**src/rtl/alarm_pkg.sv**
```systemverilog
// Shared definitions for the alarm command parser: FSM encoding, ASCII codes and field limits.
package alarm_pkg;

   typedef enum logic [3:0] {
      ST_IDLE,
      ST_H1,
      ST_H0,
      ST_C1,
      ST_M1,
      ST_M0,
      ST_C2,
      ST_S1,
      ST_S0,
      ST_TERM
   } state_t;

   localparam logic [7:0] CHAR_A     = 8'h41;
   localparam logic [7:0] CHAR_a     = 8'h61;
   localparam logic [7:0] CHAR_COLON = 8'h3A;
   localparam logic [7:0] CHAR_CR    = 8'h0D;
   localparam logic [7:0] CHAR_LF    = 8'h0A;
   localparam logic [7:0] CHAR_0     = 8'h30;
   localparam logic [7:0] CHAR_9     = 8'h39;
   localparam logic [7:0] CHAR_K     = 8'h4B;
   localparam logic [7:0] CHAR_E     = 8'h45;

   localparam logic [6:0] MAX_HOUR = 7'd23;
   localparam logic [6:0] MAX_MIN  = 7'd59;
   localparam logic [6:0] MAX_SEC  = 7'd59;

   function automatic logic is_digit(input logic [7:0] b);
      return (b >= CHAR_0) && (b <= CHAR_9);
   endfunction

endpackage

```
**src/rtl/bcd2_to_bin.sv**
```systemverilog
// Two-digit decimal (tens/units) to binary converter with an inclusive upper-limit check.
module bcd2_to_bin (
   input  logic [3:0] tens,
   input  logic [3:0] units,
   input  logic [6:0] limit,
   output logic [6:0] bin,
   output logic       in_range
);

   logic [6:0] tens_x8;
   logic [6:0] tens_x2;

   // tens*10 built from shifts so no multiplier is inferred
   assign tens_x8  = {tens, 3'b000};
   assign tens_x2  = {2'b00, tens, 1'b0};
   assign bin      = tens_x8 + tens_x2 + {3'b000, units};
   assign in_range = (bin <= limit);

endmodule

```
**src/rtl/alarm_cmd_parser.sv**
```systemverilog
// Parses "A hh:mm:ss <CR|LF>" from a UART byte stream and strobes a range-checked alarm time.
// Optional ACK byte output ('K'/'E') is enabled with `define ALARM_CMD_ACK_EN.
//
// state   | meaning
// --------+--------------------------------------------
// IDLE    | waiting for 'A'/'a', other bytes ignored
// H1, H0  | expecting hour tens / units digit
// C1      | expecting ':' after hour
// M1, M0  | expecting minute tens / units digit
// C2      | expecting ':' after minute
// S1, S0  | expecting second tens / units digit
// TERM    | expecting CR or LF, then range check
module alarm_cmd_parser
   import alarm_pkg::*;
#(
   parameter int TIMEOUT_CYCLES = 50_000_000
) (
   input  logic       clk,
   input  logic       rst_n,
   input  logic [7:0] rx_data,
   input  logic       rx_valid,
   output logic       alarm_set,
   output logic [4:0] alarm_hour_out,
   output logic [5:0] alarm_min_out,
   output logic [5:0] alarm_sec_out,
   output logic       cmd_error,
   output logic       busy
`ifdef ALARM_CMD_ACK_EN
   ,
   output logic [7:0] tx_data,
   output logic       tx_valid,
   input  logic       tx_ready
`endif
);

   localparam int TMO_W = (TIMEOUT_CYCLES > 1) ? $clog2(TIMEOUT_CYCLES) : 1;
   localparam logic [TMO_W-1:0] TMO_LOAD =
      (TIMEOUT_CYCLES > 0) ? TMO_W'(TIMEOUT_CYCLES - 1) : '0;

   state_t     state_q, state_d;
   logic [3:0] h1_q, h0_q, m1_q, m0_q, s1_q, s0_q;
   logic [TMO_W-1:0] tmo_q;

   logic       set_d, err_d;
   logic       byte_ok;
   state_t     adv_state;
   logic       is_cmd, is_dig, is_colon, is_term;
   logic [7:0] digit_full;
   logic [3:0] digit;
   logic       tmo_expire;

   logic [6:0] hour_bin, min_bin, sec_bin;
   logic       hour_ok, min_ok, sec_ok, range_ok;

   bcd2_to_bin u_hour (.tens(h1_q), .units(h0_q), .limit(MAX_HOUR), .bin(hour_bin), .in_range(hour_ok));
   bcd2_to_bin u_min  (.tens(m1_q), .units(m0_q), .limit(MAX_MIN),  .bin(min_bin),  .in_range(min_ok));
   bcd2_to_bin u_sec  (.tens(s1_q), .units(s0_q), .limit(MAX_SEC),  .bin(sec_bin),  .in_range(sec_ok));

   assign range_ok   = hour_ok && min_ok && sec_ok;
   assign is_cmd     = (rx_data == CHAR_A) || (rx_data == CHAR_a);
   assign is_dig     = is_digit(rx_data);
   assign is_colon   = (rx_data == CHAR_COLON);
   assign is_term    = (rx_data == CHAR_CR) || (rx_data == CHAR_LF);
   assign digit_full = rx_data - CHAR_0;
   assign digit      = digit_full[3:0];
   assign busy       = (state_q != ST_IDLE);

   // A byte arriving on the expiry cycle wins, so expiry is masked by rx_valid
   assign tmo_expire = (TIMEOUT_CYCLES > 0) && busy && !rx_valid && (tmo_q == '0);

   always_comb begin
      state_d   = state_q;
      set_d     = 1'b0;
      err_d     = 1'b0;
      byte_ok   = 1'b0;
      adv_state = ST_IDLE;
      if (rx_valid) begin
         if (state_q == ST_IDLE) begin
            if (is_cmd) state_d = ST_H1;
         end else if (is_cmd) begin
            err_d   = 1'b1;
            state_d = ST_H1;
         end else begin
            case (state_q)
               ST_H1:   begin byte_ok = is_dig;   adv_state = ST_H0;   end
               ST_H0:   begin byte_ok = is_dig;   adv_state = ST_C1;   end
               ST_C1:   begin byte_ok = is_colon; adv_state = ST_M1;   end
               ST_M1:   begin byte_ok = is_dig;   adv_state = ST_M0;   end
               ST_M0:   begin byte_ok = is_dig;   adv_state = ST_C2;   end
               ST_C2:   begin byte_ok = is_colon; adv_state = ST_S1;   end
               ST_S1:   begin byte_ok = is_dig;   adv_state = ST_S0;   end
               ST_S0:   begin byte_ok = is_dig;   adv_state = ST_TERM; end
               ST_TERM: begin byte_ok = is_term && range_ok; adv_state = ST_IDLE; end
               default: begin byte_ok = 1'b0;     adv_state = ST_IDLE; end
            endcase
            state_d = byte_ok ? adv_state : ST_IDLE;
            set_d   = byte_ok && (state_q == ST_TERM);
            err_d   = !byte_ok;
         end
      end else if (tmo_expire) begin
         err_d   = 1'b1;
         state_d = ST_IDLE;
      end
   end

   always_ff @(posedge clk or negedge rst_n) begin
      if (!rst_n) begin
         state_q        <= ST_IDLE;
         alarm_set      <= 1'b0;
         cmd_error      <= 1'b0;
         alarm_hour_out <= '0;
         alarm_min_out  <= '0;
         alarm_sec_out  <= '0;
      end else begin
         state_q   <= state_d;
         alarm_set <= set_d;
         cmd_error <= err_d;
         if (set_d) begin
            alarm_hour_out <= 5'(hour_bin);
            alarm_min_out  <= 6'(min_bin);
            alarm_sec_out  <= 6'(sec_bin);
         end
      end
   end

   always_ff @(posedge clk or negedge rst_n) begin
      if (!rst_n) begin
         h1_q <= '0;
         h0_q <= '0;
         m1_q <= '0;
         m0_q <= '0;
         s1_q <= '0;
         s0_q <= '0;
      end else if (rx_valid && is_dig) begin
         case (state_q)
            ST_H1:   h1_q <= digit;
            ST_H0:   h0_q <= digit;
            ST_M1:   m1_q <= digit;
            ST_M0:   m0_q <= digit;
            ST_S1:   s1_q <= digit;
            ST_S0:   s0_q <= digit;
            default: ;
         endcase
      end
   end

   // Down-counter reloaded on every byte and while idle; expiry is the zero count
   always_ff @(posedge clk or negedge rst_n) begin
      if (!rst_n) begin
         tmo_q <= '0;
      end else if (rx_valid || (state_q == ST_IDLE)) begin
         tmo_q <= TMO_LOAD;
      end else if (tmo_q != '0) begin
         tmo_q <= tmo_q - 1'b1;
      end
   end

`ifdef ALARM_CMD_ACK_EN
   // Single holding register; a newer result overwrites an unsent one
   always_ff @(posedge clk or negedge rst_n) begin
      if (!rst_n) begin
         tx_valid <= 1'b0;
         tx_data  <= '0;
      end else if (set_d) begin
         tx_valid <= 1'b1;
         tx_data  <= CHAR_K;
      end else if (err_d) begin
         tx_valid <= 1'b1;
         tx_data  <= CHAR_E;
      end else if (tx_ready) begin
         tx_valid <= 1'b0;
      end
   end
`endif

endmodule

```
**config.mk**
```make
export PLATFORM = ihp-sg13g2
export DESIGN_NAME = alarm_cmd_parser
export DESIGN_NICKNAME = d
export VERILOG_FILES = /design/src/rtl/alarm_pkg.sv /design/src/rtl/bcd2_to_bin.sv /design/src/rtl/alarm_cmd_parser.sv
export SDC_FILE = /design/constraint.sdc
export NUM_CORES = 1
export LEC_CHECK = 0
export BUFFER_PORTS_ARGS = -buffer_cell sg13g2_buf_2
export CAP_MARGIN = 20
export CORE_MARGIN = 20
export CORE_UTILIZATION = 56
export CTS_CLUSTER_SIZE = 7
export DETAILED_ROUTE_END_ITERATION = 7
export PLACE_DENSITY = 0.84
export SETUP_SLACK_MARGIN = 0.5
export SLEW_MARGIN = 20
export SYNTH_ARGS = -nofsm -noshare
export SYNTH_HDL_FRONTEND = slang
export SYNTH_HIERARCHICAL = 1
export SYNTH_SLANG_ARGS = --single-unit
```
**constraint.sdc**
```tcl
create_clock -name clk -period 3.6 [get_ports clk]
set_clock_uncertainty 0.15 [all_clocks]
set_input_delay 0.36 -clock clk [delete_from_list [all_inputs] [get_ports clk]]
set_output_delay 0.36 -clock clk [all_outputs]
set_load 0.05 [all_outputs]
```
==> results of run 1 <==
-- power breakdown --
part / internal [W] / switching (W) / total [W]
combinational: 0.0000145 / 0.0000293 / 0.0000439
clock: 0.000340 / 0.000221 / 0.000562
sequential: 0.00107 / 0.00000137 / 0.00107
total: 0.00142 / 0.000252 / 0.00168
-- through the flow --
step                total power (W)  cells
floorplan                   0.00110    591
global placement            0.00112    633
detailed placement          0.00112    633
CTS                         0.00169    657
global route                0.00172    657
finish                      0.00168    657
-- layout make-up --
| class | count | area (um^2) | share of cell area, % |
|---|---|---|---|
| clock buffer | 17 | 392 | 4.06 |
| clock inverter | 7 | 38.1 | 0.394 |
| inverter | 42 | 234 | 2.42 |
| multi-input combinational | 404 | 4540 | 47.0 |
| sequential | 73 | 3580 | 37.0 |
| tie | 45 | 327 | 3.38 |
| timing repair buffer | 69 | 555 | 5.75 |
-- critical path, delay by kind of cell (launching register included) --
family                 cells  cell delay (ps)
AO/OA/AOI/OAI              5              520
XOR/XNOR                   1              200
AND/OR/NAND/NOR            4              600
multiplexers               1              170
flip-flops                 1              220
buffers and inverters      5              780
-- path summary, 6_finish.rpt --
path,to,slack (ps),cells past startpoint
max reg2reg,alarm_sec_out[2],870,16
max,alarm_sec_out[2],870,16
min,h0_q[3],90,2
min reg2reg,alarm_min_out[1],170,1
min in group asynchronous,s1_q[2],110,1
max in group asynchronous,tmo_q[1],2410,4
-- registers in the layout, indices dropped and copies added, names as in the netlist, 5 cells and up --
name,count
alarm_min_out,6
tmo_q,26
alarm_hour_out,5
alarm_sec_out,6
-- metal layers --
| layer | GRT usage [%] | up-vias | part of all wire (%) |
|---|---|---|---|
| Metal4 | 0 | 2 | 4.0 |
| Metal1 | - | 2147 | - |
| Metal3 | 10.6 | 130 | 40 |
| Metal2 | 19.8 | 1854 | 56 |
| Metal5 | 0 | - | 0.056 |
-- cell usage after synthesis, types with 4 or more instances --
library cell / number / area [um^2]
or3_1: 7 / 88.9
or2_1: 22 / 200
a22oi_1: 16 / 174
nand4_1: 9 / 98.0
nand2_1: 22 / 160
and2_1: 10 / 90.7
nor2_1: 28 / 203
nand3_1: 17 / 154
nand2b_1: 25 / 227
a21o_1: 18 / 229
nand3b_1: 8 / 102
buf_8: 9 / 212
a221oi_1: 12 / 174
buf_1: 12 / 87.1
and4_1: 6 / 87.1
o21ai_1: 47 / 426
inv_1: 39 / 212
or2_2: 7 / 76.2
xnor2_1: 14 / 203
and3_1: 9 / 114
nor3_1: 15 / 136
xor2_1: 12 / 174
mux2_1: 46 / 835
nor2b_1: 12 / 109
nor4_2: 4 / 87.1
nor4_1: 4 / 43.5
a21oi_1: 27 / 245
dfrbpq_1: 73 / 3580
-- kinds of logic after synthesis --
group	Yosys count	synth area share, %
simple gates	209	23.3
flops	73	40.9
xor+xnor	26	4.32
other cells	2	0.166
buf+inv	69	6.92
mux	46	9.56
compound gates	123	14.8
==> results.sh, run 1 <==
export IMPL_setup_tns_ps=0
export IMPL_period_share_pct=75.9
export IMPL_yosys_warnings=6
export IMPL_die_h_um=165
export IMPL_area_delta_synth_final_pct=10.6
export IMPL_metal4_length_um=565
export IMPL_slowest_stage="nand3_1"
export IMPL_cts_buffers=17
export IMPL_path_class="register to register"
export IMPL_holdWs_ps=87.4
export IMPL_cts_setup_buffers=0
export IMPL_cp_slowest_stage_delay_ps=260
export IMPL_tapCellCount=0
export IMPL_metal3_length_mm=5.69
export IMPL_drt_iter0_markers=209
export IMPL_cts_root_buf="buf_4"
export IMPL_min_from="rx_data[3]"
export IMPL_portBuffers=30
export IMPL_required_ps=3660
export IMPL_end_kind="register"
export IMPL_grt_pass1_vias=4005
export IMPL_viasPerCell=6.29
export IMPL_drv_fanout=1
export IMPL_final_area_um2=9660
export IMPL_routed_wire_length_per_instance_um=21.7
export IMPL_drive_gt1_share_pct=10.2
export IMPL_post_cts_resized=0
export IMPL_fin_util_pct=64.2
export IMPL_ant_nets=0
export IMPL_layout_commonest_cell="dfrbpq_1"
export IMPL_clk_path_buf_depth=2
export IMPL_hpwl_mm=11.0
export IMPL_crit_fanout=8
export IMPL_grt_overflow=0
export IMPL_path_clk_slew_ps=30
export IMPL_h_tree_depth=4
export IMPL_cts_hold_buf=0
export IMPL_cpMostUsedCell="buf_1"
export IMPL_core_um2=15000
export IMPL_ir_drop_mv=5.05
export IMPL_finalSetupViolations=0
export IMPL_clock_latency_ps=330
export IMPL_grt_pass1_wl_mm=23.6
export IMPL_cts_sinks=73
export IMPL_layout_min_cycle_time_ps=2730
export IMPL_routed_wl_mm=14.2
export IMPL_final_nets=663
export IMPL_ys_flop_type="dfrbpq_1"
export IMPL_antenna_found_initial=0
export IMPL_yosysUniqueCellTypes=37
export IMPL_routabilityCongestion=0.469
export IMPL_setup_slack_ps=866
export IMPL_drc=0
export IMPL_crit_path_start="h1_q[1]"
export IMPL_final_cell_mix="dfrbpq_1, o21ai_1, inv_1, mux2_1, buf_1"
export IMPL_cts_tree="done"
export IMPL_report_final_slew_viol_count=0
export IMPL_cp_arrival_ps=2800
export IMPL_rows=32
export IMPL_wl_metal2_mm=7.96
export IMPL_status="complete, but fails checks"
export IMPL_r2r_start="h1_q[1]"
export IMPL_syn_area_um2=8730
export IMPL_via_count=4133
export IMPL_ys_ff_latch=73
export IMPL_hp_class="input port to register"
export IMPL_dieWidth_um=165
export IMPL_io_pin_count=31
export IMPL_placed_area_um2=9230
export IMPL_ys_seq_area_share_pct=40.9
export IMPL_power_density_nw_per_um2=173
export IMPL_grt_max_degree=17
export IMPL_worstPathCellList="buf_1 -> buf_1 -> a21oi_1 -> o21ai_1 -> xor2_1 -> inv_1 -> a22oi_1 -> a221oi_1 -> a221oi_1 -> nand2b_1 -> nand2_1 -> nor4_1 -> nand3_1 -> buf_1 -> buf_1 -> mux2_1"
export IMPL_fillCellCount=751
export IMPL_initial_core_util_pct=58.1
export IMPL_dpl_worst_slack_ps=885
export IMPL_first_pass_iters=4
export IMPL_worstMarginPinSlew_ps=423
export IMPL_diodes=0
export IMPL_p_leak_nw=389
export IMPL_max_freq_mhz=366
export IMPL_final_hold_violation_count=0
export IMPL_fp_dieArea_um2=27200
export IMPL_maxCapViolCount=0
export IMPL_track_usage_pct=7.33
export IMPL_worstSetupStartpointType="register"
export IMPL_synthCells=548
export IMPL_avgSynthCellArea_um2=15.9
export IMPL_violations="max-fanout violations"
export IMPL_rsz0062_at_grt="no"
export IMPL_max_slew_margin_rel_pct=83.1
(Power assumes the default switching activity.)
==> run 2, diff against run 1 <==
PLACE_DENSITY = 0.87   (was 0.84)
clock period = 2.3 ns   (was 3.6 ns; I/O delays follow)
==> run 2 against run 1 <==
Compared with the run above: sequential share of layout area decreased by 2.1 points; the run still ends with max-fanout violations unresolved; total power increased by 61%; non-clock buffer count up 43; final area is 6.8% higher; fmax rose by 34%; count of clock-buffer cells in the layout is 8 higher; sequential power increased by 57%.
==> results.sh, run 2 (synthesis gave the netlist of run 1 again) <==
export IMPL_cp_slowest_stage_delay_ps=210
export IMPL_report_final_slew_viol_count=0
export IMPL_period_share_pct=89.0
export IMPL_multiInputGateArea_um2=4570
export IMPL_metal4_length_mm=1.03
export IMPL_rows=32
export IMPL_initial_core_util_pct=58.1
export IMPL_via_count=4440
export IMPL_die_h_um=165
export IMPL_cts_sinks=73
export IMPL_cts_buffers=17
export IMPL_metal3_length_mm=6.29
export IMPL_cts_tree="done"
export IMPL_register_area_um2=3600
export IMPL_tapCellCount=0
export IMPL_core_um2=15000
export IMPL_routed_wire_length_per_instance_um=22.9
export IMPL_hpwl_mm=11.7
export IMPL_layout_min_cycle_time_ps=2050
export IMPL_max_freq_mhz=489
export IMPL_required_ps=2370
export IMPL_ant_nets=0
export IMPL_area_delta_synth_final_pct=18.2
export IMPL_largest_register="tmo_q"
export IMPL_clk_path_buf_depth=2
export IMPL_portBuffers=30
export IMPL_power_density_nw_per_um2=261
export IMPL_p_leak_nw=370
export IMPL_viasPerCell=6.27
export IMPL_largest_register_ffs=26
export IMPL_io_pin_count=31
export IMPL_finalSetupViolations=0
export IMPL_slowest_stage="dfrbpq_2"
export IMPL_final_nets=706
export IMPL_grt_pass1_wl_mm=26.2
export IMPL_violations="max-fanout violations"
export IMPL_rsz0062_at_grt="yes"
export IMPL_worstPathCellList="buf_8 -> o21ai_1 -> a22oi_1 -> a21o_1 -> nor2b_1 -> or2_1 -> a221oi_1 -> nand2b_1 -> nand2_2 -> nor4_2 -> nand3_1 -> buf_4 -> buf_2 -> mux2_1"
export IMPL_ir_drop_mv=4.34
export IMPL_crit_family="simple AND/OR/NAND/NOR gates"
export IMPL_cts_root_buf="buf_4"
export IMPL_drc=0
export IMPL_drv_fanout=1
export IMPL_final_cell_mix="buf_1, dfrbpq_1, o21ai_1"
export IMPL_routed_wl_mm=16.2
export IMPL_max_slew_margin_rel_pct=85.5
export IMPL_fillCellCount=663
export IMPL_hp_class="input port to register"
export IMPL_worstMarginPinSlew_ps=364
export IMPL_crit_fanout=7
export IMPL_maxCapViolCount=0
export IMPL_track_usage_pct=8.28
export IMPL_status="complete, but fails checks"
export IMPL_drive_gt1_share_pct=15.4
export IMPL_first_pass_iters=4
export IMPL_reg_largest_list="tmo_q: 26 flops, alarm_min_out: 6 flops, alarm_sec_out: 6 flops"
export IMPL_h_tree_depth=4
export IMPL_grt_overflow=0
export IMPL_final_hold_violation_count=0
export IMPL_drt_iter0_markers=285
export IMPL_wl_metal2_mm=8.86
export IMPL_clock_latency_ps=340
export IMPL_path_clk_slew_ps=40
export IMPL_routabilityCongestion=0.478
export IMPL_cp_buffers_inverters=3
export IMPL_layout_commonest_cell="buf_1"
export IMPL_fp_dieArea_um2=27200
export IMPL_antenna_found_initial=0
export IMPL_end_kind="register"
export IMPL_worstSetupStartpointType="register"
export IMPL_routed_top_layer="Metal4"
export IMPL_diodes=0
export IMPL_cp_arrival_ps=2120
export IMPL_setup_tns_ps=0
export IMPL_grt_max_degree=17
export IMPL_dieWidth_um=165
export IMPL_path_class="register to register"
export IMPL_grt_pass1_vias=4221
export IMPL_p_total_w=0.00269
==> run 2: worst min-delay path, delay by kind of cell <==
kind | cells | cell delay, ps
buffers and inverters | 2 | 110
and+or+nand+nor | 3 | 170
==> run 2: area by class of cell <==
type,instances,share of cell area (%)
clock buffer,25,4.36
clock inverter,7,0.369
inverter,42,2.27
multi-input combinational,404,44.3
sequential,73,34.9
tie,45,3.16
timing repair buffer,112,10.7
==> run 2: timing repair <==
item,4_1_cts,5_1_grt
resized for setup,37,5
hold buffers,4,2
setup buffers,20,9
pin swaps,14,4
endpoints found under the hold margin,9,1
endpoints found under the setup margin,24,25
==> run 2: per-layer routing <==
metal   GRT usage [%]  vias to the layer above
Metal4         0.0508                        0
Metal2           22.9                     1986
Metal3           11.5                      208
Metal1              -                     2246
Metal5              0                        -
==> run 2: where the power goes <==
part	internal, W	switching, W
clock network	0.000573	0.000362
registers	0.00167	0.00000263
logic	0.0000309	0.0000500
total	0.00228	0.000415
==> run 2: final timing paths <==
| check | start | to | slack (ps) | depth (start not counted) |
|---|---|---|---|---|
| max in group asynchronous | rst_n | alarm_hour_out[0] | 1070 | 4 |
| hold / removal | rx_data[3] | alarm_set | 40 | 5 |
| setup reg to reg | m0_q[3] | alarm_min_out[4] | 250 | 14 |
| min in group asynchronous | rst_n | tmo_q[9] | 350 | 2 |
| setup / recovery | m0_q[3] | alarm_min_out[4] | 250 | 14 |
| hold reg to reg | alarm_hour_out[3] | alarm_hour_out[3] | 170 | 1 |
==> run 2: through the flow <==
| stage | std cells | hold slack [ps] | util, % | worst slack, ps | cell area [um^2] |
|---|---|---|---|---|---|
| 2_1_floorplan | 591 | 124 | - | 378 | 9080 |
| 3_3_place_gp | 641 | 143 | 62.0 | 124 | 9320 |
| 3_5_place_dp | 641 | 158 | 62.0 | 9.14 | 9320 |
| 4_1_cts | 697 | 6.89 | 67.7 | 272 | 10200 |
| 5_1_grt | 708 | 40.5 | 68.6 | 76.7 | 10300 |
| 6_report | 708 | 44.1 | 68.6 | 254 | 10300 |
==> run 3, diff against run 2 <==
CORE_UTILIZATION = 55   (was 56)
PLACE_DENSITY = 0.86   (was 0.87)
SYNTH_HIERARCHICAL = unset   (was 1)
==> run 3 against run 2 <==
Compared with the run above: count of clock-buffer cells in the layout down 8; area after synthesis fell by 6.1%; final area down 13%; total power up 0.12%; critical path depth shrank 4; largest cell class unchanged; the run still ends with max-fanout violations unresolved; utilization down 6.1 points; worst hold slack improved by 13 ps.
==> results.sh, run 3 <==
export IMPL_worstMarginPinSlew_ps=345
export IMPL_final_hold_violation_count=0
export IMPL_placed_cells=523
export IMPL_required_ps=2360
export IMPL_layout_min_cycle_time_ps=1760
export IMPL_largest_register_ffs=26
export IMPL_path_clk_slew_ps=30
export IMPL_maxCapViolCount=0
export IMPL_hold_end="state_q[0]"
export IMPL_syn_num_nets=503
export IMPL_min_from="rx_data[6]"
export IMPL_tapCellCount=0
export IMPL_clock_latency_ps=330
export IMPL_period_share_pct=76.3
export IMPL_report_final_slew_viol_count=0
export IMPL_dieWidth_um=162
export IMPL_drt_iter0_markers=277
export IMPL_cts_sinks=73
export IMPL_die_h_um=162
export IMPL_routed_wire_length_per_instance_um=24.4
export IMPL_synth_comb_area_leader="simple AND/OR/NAND/NOR gates"
export IMPL_setup_tns_ps=0
export IMPL_routed_wl_mm=13.8
export IMPL_grt_pass1_wl_mm=21.8
export IMPL_fp_dieArea_um2=26300
export IMPL_timing_rr_end="alarm_hour_out[1]"
export IMPL_clk_path_buf_depth=2
export IMPL_ys_flop_type="dfrbpq_1"
export IMPL_violations="max-fanout violations"
export IMPL_ys_ff_latch=73
export IMPL_r2r_start="h0_q[2]"
export IMPL_h_tree_depth=4
export IMPL_worstSetupStartpointType="register"
export IMPL_synth_compound_area_share_pct=9.71
export IMPL_status="complete, but fails checks"
export IMPL_layout_commonest_cell="dfrbpq_1"
export IMPL_synth_xor_area_share_pct=6.37
export IMPL_portBuffers=30
export IMPL_yosys_area_share_simple_pct=23.7
export IMPL_largest_register="tmo_q"
export IMPL_ys_seq_area_share_pct=43.6
export IMPL_swShare_pct=16.3
export IMPL_drc=0
export IMPL_min_path_cells=5
export IMPL_p_leak_nw=392
export IMPL_final_cell_mix="dfrbpq_1, nand2_1, o21ai_1"
export IMPL_synth_largest_area_cell="dfrbpq_1"
export IMPL_reg_largest_list="tmo_q: 26 flops, alarm_min_out: 6 flops, alarm_sec_out: 6 flops"
export IMPL_power_frac_clock_pct=32.4
export IMPL_cp_arrival_ps=1820
export IMPL_cts_tree="done"
export IMPL_avgSynthCellArea_um2=16.7
export IMPL_grt_pass1_vias=3593
export IMPL_drive_gt1_share_pct=14.9
export IMPL_track_usage_pct=7.15
export IMPL_first_pass_iters=4
export IMPL_via_count=3738
export IMPL_hp_class="input port to register"
export IMPL_yosys_warnings=1
export IMPL_syn_area_um2=8200
export IMPL_crit_fanout=8
export IMPL_rr_worst_depth=10
export IMPL_end_kind="register"
export IMPL_io_pin_count=31
export IMPL_ir_drop_mv=3.67
export IMPL_rows=31
export IMPL_core_um2=14300
export IMPL_synth_top_cell_area_share_pct=43.6
export IMPL_synth_common_cells="dfrbpq_1, nand2_1, nor2_1"
export IMPL_setup_slack_ps=544
export IMPL_max_freq_mhz=570
export IMPL_dpl_worst_slack_ps=358
export IMPL_cts_root_buf="buf_4"
export IMPL_diodes=0
export IMPL_grt_overflow=0
export IMPL_routabilityCongestion=0.491
export IMPL_switchingPower_w=0.000438
export IMPL_seq_power_share_pct=62.2
export IMPL_cts_buffers=17
export IMPL_power_density_nw_per_um2=302
export IMPL_p_int_w=0.00226
export IMPL_fin_cells=565
export IMPL_max_slew_margin_rel_pct=86.3
export IMPL_final_nets=571
export IMPL_path_class="register to register"
export IMPL_finalSetupViolations=0
export IMPL_hpwl_mm=10.4
export IMPL_synthMuxAreaShare_pct=8.41
export IMPL_yosysUniqueCellTypes=35
export IMPL_viasPerCell=6.62
export IMPL_antenna_found_initial=0
export IMPL_area_delta_synth_final_pct=8.96
export IMPL_combPwrFrac_pct=5.4
export IMPL_initial_core_util_pct=57.4
export IMPL_grt_max_degree=17
export IMPL_synthTopCellsByArea="dfrbpq_1, mux2_1, o21ai_1, nand2_1, xnor2_1"
export IMPL_synth_most_common_cell="dfrbpq_1"
export IMPL_ant_nets=0
export IMPL_fillCellCount=703
export IMPL_r2r_slack_ps=540
export IMPL_synthCells=492
export IMPL_rsz0062_at_grt="yes"
export IMPL_drv_fanout=1
==> run 3: logic make-up (layout without fill, tap and decap cells) <==
group,after synthesis,after routing
simple gates,207,207
mux,38,38
flops,73,73
xor+xnor,36,36
buf+inv,56,129
compound gates,82,82
==> run 3: worst max-delay path by stage <==
stage,slack [ps],cells after the start,startpoint,to
2_1_floorplan,730,10,h1_q[3],alarm_hour_out[4]
3_3_place_gp,450,9,m0_q[3],alarm_sec_out[1]
3_5_place_dp,360,9,m0_q[3],alarm_sec_out[2]
4_1_cts,500,9,m0_q[3],alarm_sec_out[4]
5_1_grt,470,9,s1_q[2],alarm_hour_out[2]
6_report,540,10,h0_q[2],alarm_hour_out[1]
==> run 3: repair_timing <==
action / in CTS / in global routing
pin swaps: 1 / 9
hold buffers: 4 / 1
setup endpoints to repair: 13 / 25
resized for setup: 3 / 34
hold endpoints to repair: 7 / 1
setup buffers: 2 / 11
==> run 3: cell type report <==
cell class | count | area (um^2) | area share, %
repair buffers | 87 | 836 | 9.36
inverters | 18 | 98.0 | 1.10
multi-input cells | 363 | 3980 | 44.5
clock inverters | 7 | 38.1 | 0.427
clock buffers | 17 | 392 | 4.39
flip-flops and latches | 73 | 3590 | 40.2
==> run 3: power groups by stage <==
stage | clock [W] | sequential (W) | combinational (W)
3_5_place_dp | 0 | 0.00169 | 0.000133
3_3_place_gp | 0 | 0.00169 | 0.000128
2_1_floorplan | 0 | 0.00169 | 0.0000956
6_report | 0.000874 | 0.00168 | 0.000145
5_1_grt | 0.000935 | 0.00168 | 0.000157
4_1_cts | 0.000884 | 0.00168 | 0.000138
==> run 3: critical path: stages, from the launching register on <==
cell and delay, ps:
dfrbpq_1 200, buf_2 140, nand3_1 160, nand2_1 70
nand3b_1 160, mux2_1 180, nor4_2 160, nand2_2 120
buf_2 110, buf_8 80, mux2_1 120
==> run 3: stage by stage <==
step | util (%) | hold slack [ps] | total power [W] | cell area [um^2]
floorplan | - | 146 | 0.00178 | 8200
global placement | 57.3 | 155 | 0.00182 | 8180
detailed placement | 57.3 | 160 | 0.00182 | 8180
CTS | 60.9 | 8.97 | 0.00270 | 8700
global route | 62.5 | 48.7 | 0.00277 | 8930
finish | 62.5 | 57.2 | 0.00270 | 8930
==> run 3: routing by layer <==
layer	part of all wire, %	wire [um]	global-route usage (%)	vias to the layer above
Metal5	0	0	0	-
Metal4	5.3	723	0.0698	0
Metal3	44	5990	11.0	133
Metal2	51	7050	18.4	1698
Metal1	-	-	-	1907
